## config.mk

```make
export PLATFORM = ihp-sg13g2
export DESIGN_NAME = clint
export DESIGN_NICKNAME = d
export VERILOG_FILES = /design/src/rtl/clint.sv
export SDC_FILE = /design/constraint.sdc
export NUM_CORES = 1
export LEC_CHECK = 0
export BUFFER_PORTS_ARGS = -buffer_cell sg13g2_buf_2
export CAP_MARGIN = 25
export CORE_UTILIZATION = 60
export DETAILED_ROUTE_END_ITERATION = 8
export GPL_TIMING_DRIVEN = 0
export PLACE_DENSITY = 0.95
export SLEW_MARGIN = 10
export SYNTH_ARGS = -nofsm -noshare
export SYNTH_HDL_FRONTEND = slang
export SYNTH_SLANG_ARGS = --single-unit
```

## constraint.sdc

```tcl
create_clock -name clock -period 4.2 [get_ports clock]
set_input_delay 0.84 -clock clock [delete_from_list [all_inputs] [get_ports clock]]
set_output_delay 0.84 -clock clock [all_outputs]
set_load 0.005 [all_outputs]
```

## src/rtl/clint.sv

```systemverilog
// Core-local interruptor: machine/supervisor software-interrupt bits, the free-running
// 64-bit mtime with its prescaler, mtimecmp, and a single-cycle request/ack bus slave.
module clint #(
`ifdef RV64I
  parameter int DATA_SIZE    = 64,
`else
  parameter int DATA_SIZE    = 32,
`endif
  parameter int CLOCK_CYCLES = 1
) (
  input  logic                   clock,
  input  logic                   reset,
  input  logic                   rd_en,
  input  logic                   wr_en,
  input  logic [DATA_SIZE/8-1:0] byte_en,
  input  logic [15:0]            addr,
  input  logic [DATA_SIZE-1:0]   wr_data,
  output logic [DATA_SIZE-1:0]   rd_data,
  output logic                   ack,
  output logic                   mem_msip,
  output logic                   mem_ssip,
  output logic [63:0]            mem_mtime,
  output logic [63:0]            mem_mtimecmp
);

  localparam int NB = DATA_SIZE / 8;
  localparam int PW = (CLOCK_CYCLES > 1) ? $clog2(CLOCK_CYCLES) : 1;
  localparam logic [PW-1:0] PRESC_LAST = PW'(CLOCK_CYCLES - 1);
  localparam logic [15:0]   LANE_MASK  = 16'(NB - 1);

  typedef enum logic {
    ST_IDLE = 1'b0,
    ST_ACK  = 1'b1
  } state_e;

  function automatic logic [63:0] byte_merge(input logic [63:0] old_v,
                                             input logic [63:0] new_v,
                                             input logic [7:0]  mask);
    logic [63:0] res;
    for (int i = 0; i < 8; i++) begin
      res[i*8 +: 8] = mask[i] ? new_v[i*8 +: 8] : old_v[i*8 +: 8];
    end
    return res;
  endfunction

  state_e                 state_q, state_d;
  logic                   ack_q, ack_d;
  logic [DATA_SIZE-1:0]   rd_data_q, rd_data_d;
  logic                   msip_q, msip_d;
  logic                   ssip_q, ssip_d;
  logic [63:0]            mtime_q, mtime_d;
  logic [63:0]            mtimecmp_q, mtimecmp_d;
  logic [PW-1:0]          presc_q, presc_d;

  logic                   access_s;
  logic                   do_wr_s;
  logic                   do_rd_s;
  logic                   tick_s;
  logic [15:0]            aligned_s;
  logic                   hit_msip_s, hit_ssip_s, hit_cmp_s, hit_time_s;
  logic [7:0]             wmask_s;
  logic [63:0]            wdata_s;
  logic [63:0]            rd64_s;
  logic [DATA_SIZE-1:0]   rword_s;

  // Offsets ignore the byte-within-word bits; 32-bit buses split 64-bit registers in two words.
  assign aligned_s  = addr & ~LANE_MASK;
  assign hit_msip_s = (aligned_s == 16'h0000);
  assign hit_ssip_s = (aligned_s == 16'hC000);
  assign hit_cmp_s  = (aligned_s[15:3] == 13'h0800);
  assign hit_time_s = (aligned_s[15:3] == 13'h17FF);

  generate
    if (DATA_SIZE == 64) begin : g_dw64
      assign wmask_s = byte_en;
      assign wdata_s = wr_data;
      assign rword_s = rd64_s;
    end else begin : g_dw32
      logic hi_s;
      assign hi_s    = aligned_s[2];
      assign wmask_s = hi_s ? {byte_en, 4'b0000} : {4'b0000, byte_en};
      assign wdata_s = hi_s ? {wr_data, 32'h0000_0000} : {32'h0000_0000, wr_data};
      assign rword_s = hi_s ? rd64_s[63:32] : rd64_s[31:0];
    end
  endgenerate

  // Full 64-bit view of the addressed register; unmapped offsets read zero.
  always_comb begin
    rd64_s = 64'h0;
    if (hit_cmp_s) begin
      rd64_s = mtimecmp_q;
    end else if (hit_time_s) begin
      rd64_s = mtime_q;
    end else if (hit_msip_s) begin
      rd64_s = {63'h0, msip_q};
    end else if (hit_ssip_s) begin
      rd64_s = {63'h0, ssip_q};
    end else begin
      rd64_s = 64'h0;
    end
  end

  // Bus FSM: accept a request in IDLE, pulse ack in ACK, requests in ACK are dropped.
  always_comb begin
    state_d  = state_q;
    access_s = 1'b0;
    case (state_q)
      ST_IDLE: begin
        if (rd_en || wr_en) begin
          access_s = 1'b1;
          state_d  = ST_ACK;
        end else begin
          state_d  = ST_IDLE;
        end
      end
      ST_ACK:  state_d = ST_IDLE;
      default: state_d = ST_IDLE;
    endcase
  end

  assign do_wr_s = access_s && wr_en;
  assign do_rd_s = access_s && !wr_en;
  assign tick_s  = (presc_q == PRESC_LAST);

  // Register updates; a write to either mtime word replaces that cycle's increment.
  always_comb begin
    ack_d      = access_s;
    rd_data_d  = rd_data_q;
    msip_d     = msip_q;
    ssip_d     = ssip_q;
    mtimecmp_d = mtimecmp_q;
    mtime_d    = mtime_q;
    presc_d    = presc_q;

    if (tick_s) begin
      presc_d = {PW{1'b0}};
    end else begin
      presc_d = presc_q + PW'(1);
    end

    if (do_wr_s && hit_time_s) begin
      mtime_d = byte_merge(mtime_q, wdata_s, wmask_s);
    end else if (tick_s) begin
      mtime_d = mtime_q + 64'd1;
    end else begin
      mtime_d = mtime_q;
    end

    if (do_wr_s && hit_cmp_s) begin
      mtimecmp_d = byte_merge(mtimecmp_q, wdata_s, wmask_s);
    end else begin
      mtimecmp_d = mtimecmp_q;
    end

    if (do_wr_s && hit_msip_s && byte_en[0]) begin
      msip_d = wr_data[0];
    end else begin
      msip_d = msip_q;
    end

    if (do_wr_s && hit_ssip_s && byte_en[0]) begin
      ssip_d = wr_data[0];
    end else begin
      ssip_d = ssip_q;
    end

    if (do_rd_s) begin
      rd_data_d = rword_s;
    end else begin
      rd_data_d = rd_data_q;
    end
  end

  // State registers with asynchronous active-low reset.
  always_ff @(posedge clock or negedge reset) begin
    if (!reset) begin
      state_q    <= ST_IDLE;
      ack_q      <= 1'b0;
      rd_data_q  <= {DATA_SIZE{1'b0}};
      msip_q     <= 1'b0;
      ssip_q     <= 1'b0;
      mtime_q    <= 64'h0;
      mtimecmp_q <= 64'hFFFF_FFFF_FFFF_FFFF;
      presc_q    <= {PW{1'b0}};
    end else begin
      state_q    <= state_d;
      ack_q      <= ack_d;
      rd_data_q  <= rd_data_d;
      msip_q     <= msip_d;
      ssip_q     <= ssip_d;
      mtime_q    <= mtime_d;
      mtimecmp_q <= mtimecmp_d;
      presc_q    <= presc_d;
    end
  end

  assign ack          = ack_q;
  assign rd_data      = rd_data_q;
  assign mem_msip     = msip_q;
  assign mem_ssip     = ssip_q;
  assign mem_mtime    = mtime_q;
  assign mem_mtimecmp = mtimecmp_q;

endmodule

```

### Word level (Yosys, flattened, before mapping)

Index checks and enable logic that the tools add are counted.

| operators by class | value |
|---|---|
| $add $sub $neg | 2 |
| $mul | 0 |
| div/mod/pow operators | 0 |
| magnitude comparators | 0 |
| equal/unequal tests | 12 |
| shift-type cells | 0 |
| mux-type cells | 21 |
| bitwise logic cells | 1 |
| reduce and logical (&&, ||, !) cells | 27 |

Operators with widths:

| cell | number |
|---|---|
| 64-bit 2-to-1 mux | 5 |
| 8-bit 2-to-1 mux | 9 |
| 64-bit by 1-bit adder with 64-bit output (second input constant) | 1 |
| 32-bit 2-to-1 mux | 1 |
| 2-bit AND reduction | 16 |
| 16-bit logical NOT | 1 |
| 2-bit != test (second input constant) | 8 |
| 14-bit equality test (second input constant) | 1 |
| 13-bit by 12-bit equality test with 1-bit output (second input constant) | 1 |
| 13-bit equality test (second input constant) | 1 |
| 1-bit logical AND | 8 |
| 1-bit 2-to-1 mux | 5 |
| 2-bit by 1-bit != test with 1-bit output (second input constant) | 1 |
| 1-bit one-hot mux with 2 select lines | 1 |
| 1-bit adder (second input constant) | 1 |
| 1-bit logical NOT | 1 |
| 1-bit logical OR | 1 |
| 1-bit inverter | 1 |

| word-level totals | value |
|---|---|
| flip-flop bits (word level) | 165 |
| latch bits | 0 |
| RAM bits | 0 |
| ROM bits | 0 |
| bits of input ports | 56 |
| output and inout port bits | 163 |
| word-level logic and storage cells | 85 |
| memories kept | 0 |

### Logic depth before layout (Yosys ltp)

Gate-level depths: netlist of run 1.

| logic depth | value |
|---|---|
| depth in word-level cells | 7 |
| gate-level depth with buffers | 10 |
| mapped depth without buffers | 6 |

### Worst setup path before layout of run 1

No wires, ideal clock.

| timing | value |
|---|---|
| path kind | input to register |
| from | in addr[15] |
| to | reg mtime_q[22], in the netlist mem_mtime[22] |
| library setup time | 0.138 ns |
| arrival time | 1.862 ns |
| data required time | 4.062 ns |
| setup slack | 2.200 ns |
| stages | 10 |
| path buffers | 4 |
| cells stage by stage | buf_1 -> and3_1 -> and4_1 -> buf_2 -> nand3_1 -> buf_1 -> buf_1 -> o21ai_1 -> nand2_1 -> a221oi_1 |

| between the ends | value |
|---|---|
| cells in the longest elaborated chain, start to end | 4 |
| elaborated cells on any way between the ends | 6 |
| those cells by class | eq/ne (3); mux (1); reduce/logical (2) |

RTL lines:

| element | RTL line | RTL |
|---|---|---|
| from (decl) | 16 | `input logic [15:0] addr,` |
| 13-bit equality test (*) | 71 | `assign hit_time_s = (aligned_s[15:3] == 13'h17FF);` |
| 1-bit logical AND (*) | 141 | `if (do_wr_s && hit_time_s) begin` |
| 2-bit != test (no source line) / 2-bit by 1-bit != test with 1-bit output (equally long branches) | n/a |  |
| 2-bit AND reduction (no source line) | n/a |  |
| to (signal assigned) | 191 | `mtime_q <= mtime_d;` |
| to (decl) | 51 | `logic [63:0] mtime_q, mtime_d;` |

Every way passes the cells marked *; elsewhere a longest branch is shown, timed or not.
A chain may end at the register's enable or synchronous reset.

### Worst setup path in the final report of run 1

| timing | value |
|---|---|
| from | in addr[9] |
| to | reg mtime_q[49], in the netlist mem_mtime[49] |

Same word-level chain as after synthesis.

==> results.py, run 1 <==
metrics = {
    "cts": {
        "clockBufferDepth": 3,
        "insertion_delay_ns": 0.38,
        "tritoncts": "built",
        "post-cts-setup-buffers": 0,
        "cts_hold_buf": 0,
        "cts_sinks": 163,
        "cts_buffers": 49,
        "ctsResizeCount": 0,
        "root_buffer": "buf_8",
        "htreeDepth": 5,
        "cts.clk_slew.worst_paths_ns": 0.03,
    },
    "synthesis": {
        "ys_seq_elements": 163,
        "synth_fp_nets": 1257,
        "synth_area_per_cell_um2": 14.2,
        "synth_top_area_share_pct": 46.8,
        "synth_area_um2": 17100,
        "synth_largest_area_cell": "dfrbpq_1",
        "ys.flop_type": "dfrbpq_1",
        "yosysWarnings": 1,
        "synthDistinctLibCells": 31,
        "seq_area_frac_synth_pct": 46.8,
        "netlist_instances": 1201,
        "synth_area_leaders": "dfrbpq_1 (47%), a21oi_1 (8.9%), nor2_1 (7.6%)",
    },
    "timing": {
        "drv_slew": 0,
        "skew_ns": 0.00637,
        "hold_violations": 0,
        "tns_ns": 0,
        "period_needed_ns": 2.37,
        "whs_ns": 0.278,
        "maxSlewHeadroom_pct": 83.2,
        "fmax_mhz": 422,
        "rsz0062_at_grt": "no",
        "finalCritPeriodShare_pct": 56.4,
        "tightest_slew_ns": 0.421,
        "drv_fanout": 1,
        "setup_viol": 0,
    },
    "worst_hold_path": {
        "whs_path_depth": 2,
        "hold_end": "rd_data[23]",
        "hold_start": "rd_data[23]",
        "worst_hold_path_type": "flop to flop",
    },
    "drt": {
        "vias": 10800,
        "wl_per_cell_um": 33.7,
        "routed_wl_um": 52000,
        "drt_iter0_drc": 984,
        "via_per_inst": 7.01,
        "route.antenna.remaining_nets": 0,
        "route.detailed.drc": 0,
        "drt-pass1-iter-count": 5,
    },
    "placement": {
        "hpwlAfterDp_um": 39500,
        "gp_congestion": 0.579,
        "io_buffers": 213,
        "place_inst": 1493,
    },
    "global_routing": {
        "grt_pass1_wl_um": 77600,
        "grt_util_all_layers_pct": 16.6,
        "grt_max_degree": 17,
        "use_metal3_pct": 24.9,
        "grt_pass1_vias": 10400,
        "grt_busiest_layer": "Metal2",
        "antenna_found_initial": 0,
        "grtUsagemetal2_pct": 40.3,
        "grt_use_metal4_pct": 2.97,
        "grt_overflow": 0,
    },
    "worst_setup_path": {
        "worstSetupPathType": "input pin to flop",
        "path_cells": "buf_2, nand4_1, nor3_2, nand2_1, buf_1, buf_1, buf_1, buf_1, nor3_1, nor4_1",
        "crit_top_cell": "buf_1",
        "critPathCaptureType": "flop",
        "cp.required_ns": 4.45,
        "cp-start-kind": "input pin",
        "max_stage_delay_ns": 0.28,
        "r2r_start": "ack",
        "worst-r2r-cell-count": 10,
        "crit_fanout": 8,
        "crit_family": "simple AND/OR/NAND/NOR gates",
        "path_buf_inv": 5,
        "cp_data_arrival_time_ns": 2.62,
        "reg2reg_setup_slack_ns": 2.20,
        "cp_slowest_cell": "nor3_2",
        "reg2reg_to": "mem_mtime[49]",
    },
    "pwr": {
        "leakage_nw": 586,
        "power_density_nw_per_um2": 190,
        "ir_worst_vdd_mv": 8.77,
    },
    "floorplan": {
        "core_um2": 27900,
        "dieArea_um2": 41500,
        "rows": 44,
        "start_util_pct": 61.1,
        "pin_count": 219,
        "fp.dieW_um": 204,
        "die_height_um": 204,
        "n_tap_cell": 0,
    },
    "cells_and_area": {
        "area_delta_synth_final_pct": 23.6,
        "final_cell_mix": "buf_2 (231), nor2_1 (179), a21oi_1 (168)",
        "diodes": 0,
        "fillers": 1164,
        "final_util_pct": 75.5,
        "stdcell_count": 1545,
        "multi_input_area_um2": 7690,
        "seqCellArea_um2": 7990,
        "layout-drive-gt1-share_pct": 19.6,
        "final_common_cell": "buf_2",
        "finish.net_count": 1600,
    },
    "run": {
        "maxCapViolCount": 0,
    },
    "outcome": {
        "outcome": "complete, but fails checks",
        "violations": "fanout limit",
    },
}
## logic make-up after synthesis
logic type / Yosys count / share of synthesized area (%)
simple gates: 519 / 26.2
flops: 163 / 46.8
mux: 22 / 2.34
xor+xnor: 1 / 0.0850
buf+inv: 209 / 8.20
compound gates: 287 / 16.4
## cells in the mapped netlist (6+ instances only)
cell	count
and4_1	8
nor4_1	22
buf_2	18
nor3_1	66
nor2_1	179
nand3_1	33
nand4_1	24
o21ai_1	76
nor4_2	6
a22oi_1	7
nand2b_1	7
or2_1	11
dfrbpq_1	163
nor2_2	9
inv_1	113
a21oi_1	168
nand2_1	111
and3_1	8
buf_1	74
and2_1	20
nor2b_1	7
a221oi_1	33
mux2_1	22
## flip-flops by register name, summed over array words and instances (netlist names)
name          cells
mem_mtimecmp     64
mem_ssip          1
ack               1
mem_msip          1
rd_data          32
mem_mtime        64
## area by class of cell
type	count	area share, %
buffer	96	3.72
clock buffer	49	7.13
clock inverter	3	0.0774
multi-input combinational	829	36.5
sequential	163	37.8
timing repair buffer	292	11.9
inverter	113	2.91
## layer usage
metal | vias to the layer above | wire length [um]
Metal5 | - | 454
Metal1 | 4927 | -
Metal4 | 69 | 6630
Metal2 | 4895 | 22800
Metal3 | 947 | 22200
## through the flow
step | power, mW | area (um^2) | setup WS [ns]
after floorplan | 2.22 | 17100 | 2.20
after global placement | 2.33 | 19000 | 1.14
after detailed placement | 2.35 | 19600 | 1.50
after CTS | 3.99 | 21100 | 1.92
after global routing | 4.07 | 21100 | 1.78
final | 4.00 | 21100 | 1.83
## power breakdown
group          switching (mW)  total (mW)  internal, mW
logic                   0.134       0.204        0.0702
clock network           0.533        1.66          1.13
registers              0.0243        2.13          2.11
## worst min-delay path: cells and delay by family (launching register included)
family           cells  cell delay (ns)
AND/OR/NAND/NOR      1             0.03
AO/OA/AOI/OAI        1             0.04
flip-flops           1             0.17
## worst max-delay path by stage
stage                        start                to  slack (ns)  cells after the start
final                      addr[9]     mem_mtime[49]        1.83                     10
after global routing       addr[9]     mem_mtime[49]        1.78                     10
after CTS                  addr[9]     mem_mtime[49]        1.92                     10
after detailed placement   addr[9]     mem_mtime[49]        1.50                     10
after global placement       reset  mem_mtimecmp[14]        1.14                      1
after floorplan           addr[15]     mem_mtime[22]        2.20                     10
No activity file was read; power rests on OpenSTA's default activity.
==> inputs of run 2 (changes only) <==
--- a/config.mk
+++ b/config.mk
@@ -5,12 +5,13 @@
 export SDC_FILE = /design/constraint.sdc
 export NUM_CORES = 1
 export LEC_CHECK = 0
+export ABC_AREA = 1
 export BUFFER_PORTS_ARGS = -buffer_cell sg13g2_buf_2
 export CAP_MARGIN = 25
-export CORE_UTILIZATION = 60
+export CORE_UTILIZATION = 56
 export DETAILED_ROUTE_END_ITERATION = 8
 export GPL_TIMING_DRIVEN = 0
-export PLACE_DENSITY = 0.95
+export PLACE_DENSITY = 0.91
 export SLEW_MARGIN = 10
 export SYNTH_ARGS = -nofsm -noshare
 export SYNTH_HDL_FRONTEND = slang
==> constraint.sdc (replaced) <==
create_clock -name clock -period 2.4 [get_ports clock]
set_input_delay 0.48 -clock clock [delete_from_list [all_inputs] [get_ports clock]]
set_output_delay 0.48 -clock clock [all_outputs]
set_load 0.005 [all_outputs]
==> run 2 against run 1 <==
Effect of this change: the run ends with fanout limit, setup timing unresolved; die area up 3.9%; sequential share of layout area down 0.74 points; worst setup slack lost 2.4 ns; largest cell class unchanged; critical path depth is 14 higher; first-iteration DRC count decreased by 4.3%; global-route usage decreased by 0.57 points; final cell count rose by 5.6%; combinational power rose to 2.8 times the previous value; cell area is 2.1% higher; clock power increased by 77%; register-to-register slack got worse by 2.8 ns; critical endpoint unchanged.
==> results.py, run 2 <==
metrics = {
    "cells_and_area": {
        "final_common_cell": "buf_2",
        "stdcell_count": 1631,
        "seqCellArea_um2": 7990,
        "diodes": 0,
        "final_cell_mix": "buf_2 (226), nand2_1 (203), inv_1 (201)",
        "fillers": 1247,
        "area_delta_synth_final_pct": 29.0,
        "layout-drive-gt1-share_pct": 21.2,
        "multi_input_area_um2": 7240,
        "finish.net_count": 1684,
    },
    "timing": {
        "fmax_mhz": 334,
        "finalCritPeriodShare_pct": 125,
        "tightest_slew_ns": 0.340,
        "skew_ns": 0.00626,
        "whs_ns": 0.264,
        "hold_violations": 0,
        "drv_slew": 0,
        "period_needed_ns": 2.99,
        "maxSlewHeadroom_pct": 86.4,
        "drv_fanout": 1,
        "rsz0062_at_grt": "yes",
        "setup_viol": 29,
        "worst_slack_ns": -0.591,
    },
    "placement": {
        "io_buffers": 214,
        "place_inst": 1497,
        "gp_congestion": 0.557,
        "hpwlAfterDp_um": 39300,
        "pre_cts_slack_ns": -1.00,
    },
    "synthesis": {
        "synth_top_area_share_pct": 47.8,
        "yosys.area_share.simple_pct": 20.3,
        "yosysMostFrequentCell": "nand2_1",
        "ys_seq_elements": 163,
        "synth_area_leaders": "dfrbpq_1 (48%), o21ai_1 (10%), nand2_1 (9.1%)",
        "synthTopCellsByCount": "nand2_1 (210), inv_1 (205), o21ai_1 (186)",
        "ys.flop_type": "dfrbpq_1",
        "seq_area_frac_synth_pct": 47.8,
        "yosysWarnings": 1,
        "synth_fp_nets": 1262,
        "synth_area_per_cell_um2": 13.8,
        "synth_area_um2": 16700,
        "synthDistinctLibCells": 27,
        "netlist_instances": 1206,
        "synth_mux_area_share_pct": 0.326,
        "synth_largest_area_cell": "dfrbpq_1",
        "synth_comb_area_leader": "simple AND/OR/NAND/NOR gates",
        "synth_compound_area_share_pct": 20.1,
        "synth-xor-area-share_pct": 1.74,
    },
    "run": {
        "maxCapViolCount": 0,
    },
    "global_routing": {
        "grt_pass1_wl_um": 77600,
        "grt_util_all_layers_pct": 16.0,
        "grt_overflow": 0,
        "antenna_found_initial": 0,
        "grt_max_degree": 17,
        "grt_pass1_vias": 10500,
    },
    "floorplan": {
        "dieArea_um2": 43100,
        "start_util_pct": 57.0,
        "fp.dieW_um": 208,
        "die_height_um": 208,
        "n_tap_cell": 0,
        "core_um2": 29300,
        "rows": 45,
        "pin_count": 219,
    },
    "worst_setup_path": {
        "cp.required_ns": 2.64,
        "crit_top_cell": "nor3_2",
        "max_stage_delay_ns": 0.19,
        "cp_slowest_cell": "dfrbpq_2",
        "crit_family": "simple AND/OR/NAND/NOR gates",
        "path_buf_inv": 8,
        "cp_data_arrival_time_ns": 3.23,
        "path_cells": "nand2_2, nor3_2, nand4_1, buf_4, nor3_2, nand4_1, buf_2, nor3_2, nand4_1, buf_2, nor3_2, nand4_1, buf_4, nor3_2, nand3_1, buf_4, nor2_2, nand2_2, buf_2, inv_4, nand3_1, buf_1, o21ai_1, a22oi_1",
        "cp-start-kind": "flop",
        "crit_fanout": 4,
        "critPathCaptureType": "flop",
        "worstSetupPathType": "flop to flop",
    },
    "drt": {
        "vias": 11000,
        "route.antenna.remaining_nets": 0,
        "route.detailed.drc": 0,
        "via_per_inst": 6.77,
        "wl_per_cell_um": 32.6,
        "drt-pass1-iter-count": 6,
        "routed_wl_um": 53300,
        "drt_iter0_drc": 942,
    },
    "pwr": {
        "p_comb_share_pct": 7.8,
        "internal_power_mw": 6.06,
        "leakage_nw": 649,
        "clockPowerShare_pct": 39.6,
        "p_sw_share_pct": 18.6,
        "power_density_nw_per_um2": 345,
        "p_total_mw": 7.44,
        "seqPwrFrac_pct": 52.6,
        "switchingPower_mw": 1.38,
        "ir_worst_vdd_mv": 19.3,
    },
    "cts": {
        "insertion_delay_ns": 0.38,
        "tritoncts": "built",
        "cts_sinks": 163,
        "cts_buffers": 49,
        "cts.clk_slew.worst_paths_ns": 0.03,
        "root_buffer": "buf_8",
        "htreeDepth": 5,
        "clockBufferDepth": 3,
    },
    "outcome": {
        "outcome": "complete, but fails checks",
        "violations": "fanout limit, setup timing",
    },
    "worst_hold_path": {
        "worst_hold_path_type": "input pin to flop",
    },
}
run 2: changes by cell type after synthesis, sizes merged, moves of 38 or more:
cell | before | now
buf | 96 | 58
nand2 | 112 | 213
nor2 | 188 | 75
nor3 | 69 | 27
a21oi | 168 | 80
o21ai | 76 | 186
inv | 113 | 213
run 2: cell type report:
class                   count  area share [%]
repair buffers            371            14.6
inverters                 213            5.52
flip-flops and latches    163            37.1
clock buffers              51            7.05
plain buffers              58            2.05
multi-input cells         772            33.6
clock inverters             3          0.0758
run 2: repair_timing:
item	in CTS	in global routing
pin swaps	27	41
resized for setup	18	33
hold buffers	0	0
setup endpoints to repair	44	49
setup buffers	88	28
run 2: metal layers:
metal | vias to the layer above | track usage [%] | routed length [um]
Metal4 | 43 | 2.95 | 6650
Metal5 | - | 0.254 | 406
Metal3 | 921 | 24.6 | 22900
Metal1 | 5003 | - | -
Metal2 | 5071 | 37.8 | 23300
run 2: power by group through the flow:
stage	clock network [mW]	logic [mW]	registers, mW
after detailed placement	0	0.543	3.94
after floorplan	0	0.220	3.93
after CTS	2.91	0.551	3.91
final	2.94	0.578	3.92
after global placement	0	0.505	3.95
after global routing	3.04	0.629	3.93
run 2: worst paths after layout:
path	startpoint	endpoint	slack (ns)	cells past startpoint
max in group asynchronous	reset	mem_mtimecmp[38]	0.97	5
worst max register to register	mem_mtime[1]	mem_mtime[49]	-0.59	24
min in group asynchronous	reset	mem_mtime[53]	0.55	2
worst min-delay path	wr_data[10]	mem_mtimecmp[10]	0.26	2
worst min register to register	ack	ack	0.28	1
worst max-delay path	mem_mtime[1]	mem_mtime[49]	-0.59	24
run 2: kinds of logic (layout without fill, tap and decap cells):
kind of cell           count (synthesis)  count (layout)
buffers and inverters                271             696
AO/OA/AOI/OAI                        337             337
AND/OR/NAND/NOR                      412             412
multiplexers                           3               3
XOR/XNOR                              20              20
flip-flops                           163             163
run 2: per-stage QoR:
step / util, % / setup TNS (ns) / cell area [um^2]
after floorplan: - / -1.32 / 16700
after detailed placement: 65.6 / -28.56 / 19200
final: 73.5 / -11.06 / 21500
after global routing: 73.5 / -15.62 / 21500
after CTS: 73.2 / -9.43 / 21500
after global placement: 63.7 / -67.41 / 18700
==> inputs of run 3 (changes only) <==
--- a/config.mk
+++ b/config.mk
@@ -5,12 +5,12 @@
 export SDC_FILE = /design/constraint.sdc
 export NUM_CORES = 1
 export LEC_CHECK = 0
-export ABC_AREA = 1
 export BUFFER_PORTS_ARGS = -buffer_cell sg13g2_buf_2
 export CAP_MARGIN = 25
 export CORE_UTILIZATION = 56
 export DETAILED_ROUTE_END_ITERATION = 8
 export GPL_TIMING_DRIVEN = 0
+export MAX_ROUTING_LAYER = Metal4
 export PLACE_DENSITY = 0.91
 export SLEW_MARGIN = 10
 export SYNTH_ARGS = -nofsm -noshare
==> run 3 against run 2 <==
Effect of this change: final cell count fell by 5.1%; sequential share of layout area rose by 0.70 points; maximum frequency rose by 50%; total power decreased by 5.8%; global-route usage is 5.1 points higher; the flow finishes with violations (fanout limit); clock skew grew 0.0083 ns; clock power about the same; cell area decreased by 1.9%; combinational power fell by 37%; via count fell by 2.8%.
==> results.py, run 3 (synthesis gave the netlist of run 1 again) <==
metrics = {
    "cts": {
        "ctsResizeCount": 0,
        "tritoncts": "built",
        "root_buffer": "buf_8",
        "insertion_delay_ns": 0.38,
        "clockBufferDepth": 3,
        "cts_sinks": 163,
        "cts_hold_buf": 0,
        "cts.clk_slew.worst_paths_ns": 0.03,
        "post-cts-setup-buffers": 0,
        "htreeDepth": 5,
        "cts_buffers": 49,
    },
    "timing": {
        "maxSlewHeadroom_pct": 80.0,
        "tightest_slew_ns": 0.501,
        "drv_slew": 0,
        "drv_fanout": 1,
        "period_needed_ns": 2.00,
        "fmax_mhz": 501,
        "whs_ns": 0.254,
        "hold_violations": 0,
        "skew_ns": 0.0146,
        "rsz0062_at_grt": "no",
        "finalCritPeriodShare_pct": 83.1,
        "setup_viol": 0,
    },
    "drt": {
        "wl_per_cell_um": 33.4,
        "route.antenna.remaining_nets": 0,
        "drt_iter0_drc": 1083,
        "route.detailed.drc": 0,
        "vias": 10700,
        "via_per_inst": 6.93,
        "drt-pass1-iter-count": 5,
        "routed_wl_um": 51800,
    },
    "cells_and_area": {
        "final_common_cell": "buf_2",
        "final_cell_mix": "buf_2 (231), nor2_1 (179), a21oi_1 (168)",
        "finish.net_count": 1603,
        "stdcell_count": 1548,
        "area_delta_synth_final_pct": 23.7,
        "layout-drive-gt1-share_pct": 19.6,
        "diodes": 0,
        "design_area_um2": 21100,
        "fillers": 1421,
    },
    "placement": {
        "gp_congestion": 0.699,
        "place_inst": 1496,
        "io_buffers": 213,
        "placed_area_um2": 19600,
        "hpwlAfterDp_um": 40000,
    },
    "global_routing": {
        "grt_max_degree": 17,
        "grt_pass1_wl_um": 76200,
        "grt_overflow": 0,
        "grt_util_all_layers_pct": 21.1,
        "antenna_found_initial": 0,
        "grt_pass1_vias": 10200,
    },
    "pwr": {
        "power_density_nw_per_um2": 332,
        "seqPwrFrac_pct": 53.2,
        "internal_power_mw": 5.80,
        "switchingPower_mw": 1.21,
        "p_comb_share_pct": 5.2,
        "ir_worst_vdd_mv": 10.1,
        "p_sw_share_pct": 17.3,
        "clockPowerShare_pct": 41.6,
        "leakage_nw": 664,
    },
    "worst_setup_path": {
        "cp-start-kind": "flop",
        "critPathCaptureType": "flop",
        "cp_data_arrival_time_ns": 2.24,
        "worstSetupPathType": "flop to flop",
        "crit_fanout": 8,
        "cp.required_ns": 2.65,
    },
    "run": {
        "maxCapViolCount": 0,
    },
    "floorplan": {
        "core_um2": 29600,
        "rows": 45,
        "pin_count": 219,
        "dieArea_um2": 44000,
        "n_tap_cell": 0,
        "start_util_pct": 57.6,
        "fp.dieW_um": 210,
        "die_height_um": 210,
    },
    "worst_hold_path": {
        "worst_hold_path_type": "input pin to flop",
    },
    "outcome": {
        "violations": "fanout limit",
        "outcome": "complete, but fails checks",
    },
}
==> run 3: changes by cell type in the layout (fill, tap and decap cells not counted), moves of 19 or more <==
cell | previous run | this run
nor2_1 | 62 | 179
o21ai_1 | 186 | 76
a21oi_1 | 75 | 168
nand2_1 | 203 | 111
inv_1 | 201 | 116
nor3_1 | 13 | 66
buf_1 | 199 | 156
mux2_1 | 3 | 22
xnor2_1 | 20 | 1
==> run 3: layer usage <==
layer	global-route usage [%]	wire (um)	vias to the layer above
Metal1	-	-	4922
Metal2	37.0	23100	4971
Metal3	23.2	22900	836
Metal4	2.27	5770	0
Metal5	-	0	-
==> run 3: final timing paths <==
kind / from / end / slack, ns / depth (start not counted)
setup / recovery: ack / mem_mtime[49] / 0.40 / 10
hold / removal: wr_data[22] / mem_mtimecmp[54] / 0.25 / 2
setup reg to reg: ack / mem_mtime[49] / 0.40 / 10
hold reg to reg: rd_data[13] / rd_data[13] / 0.28 / 2
max in group asynchronous: reset / mem_mtimecmp[18] / 0.71 / 6
min in group asynchronous: reset / mem_mtimecmp[46] / 0.67 / 3
==> run 3: power groups by stage <==
stage	sequential, mW	combinational, mW	clock [mW]
CTS	3.73	0.353	2.90
global route	3.73	0.387	3.02
floorplan	3.75	0.136	0
detailed placement	3.76	0.348	0
global placement	3.77	0.316	0
finish	3.73	0.364	2.92
==> run 3: layout make-up <==
class | count | area (um^2) | share of cell area (%)
Sequential cell | 163 | 7990 | 37.8
Multi-Input combinational cell | 829 | 7690 | 36.4
Timing Repair Buffer | 295 | 2530 | 12.0
Clock buffer | 49 | 1500 | 7.12
Buffer | 96 | 786 | 3.72
Inverter | 113 | 615 | 2.91
Clock inverter | 3 | 16.3 | 0.0773
==> run 3: worst max-delay path: stages (launching register included) <==
cell,delay [ns]
dfrbpq_1,0.21
nand2b_1,0.09
buf_1,0.16
nor3_2,0.26
nand2_1,0.14
buf_1,0.15
buf_1,0.21
buf_1,0.18
buf_1,0.22
nor3_1,0.18
nor4_1,0.07
==> run 3: through the flow <==
stage | util [%] | setup slack (ns) | setup TNS (ns) | power [mW]
5_1_grt | 71.3 | 0.322 | 0 | 7.13
3_5_place_dp | 66.2 | 0.157 | 0 | 4.11
2_1_floorplan | - | 0.760 | 0 | 3.89
6_report | 71.3 | 0.405 | 0 | 7.01
3_3_place_gp | 64.2 | -0.293 | -38.93 | 4.09
4_1_cts | 71.3 | 0.508 | 0 | 6.98
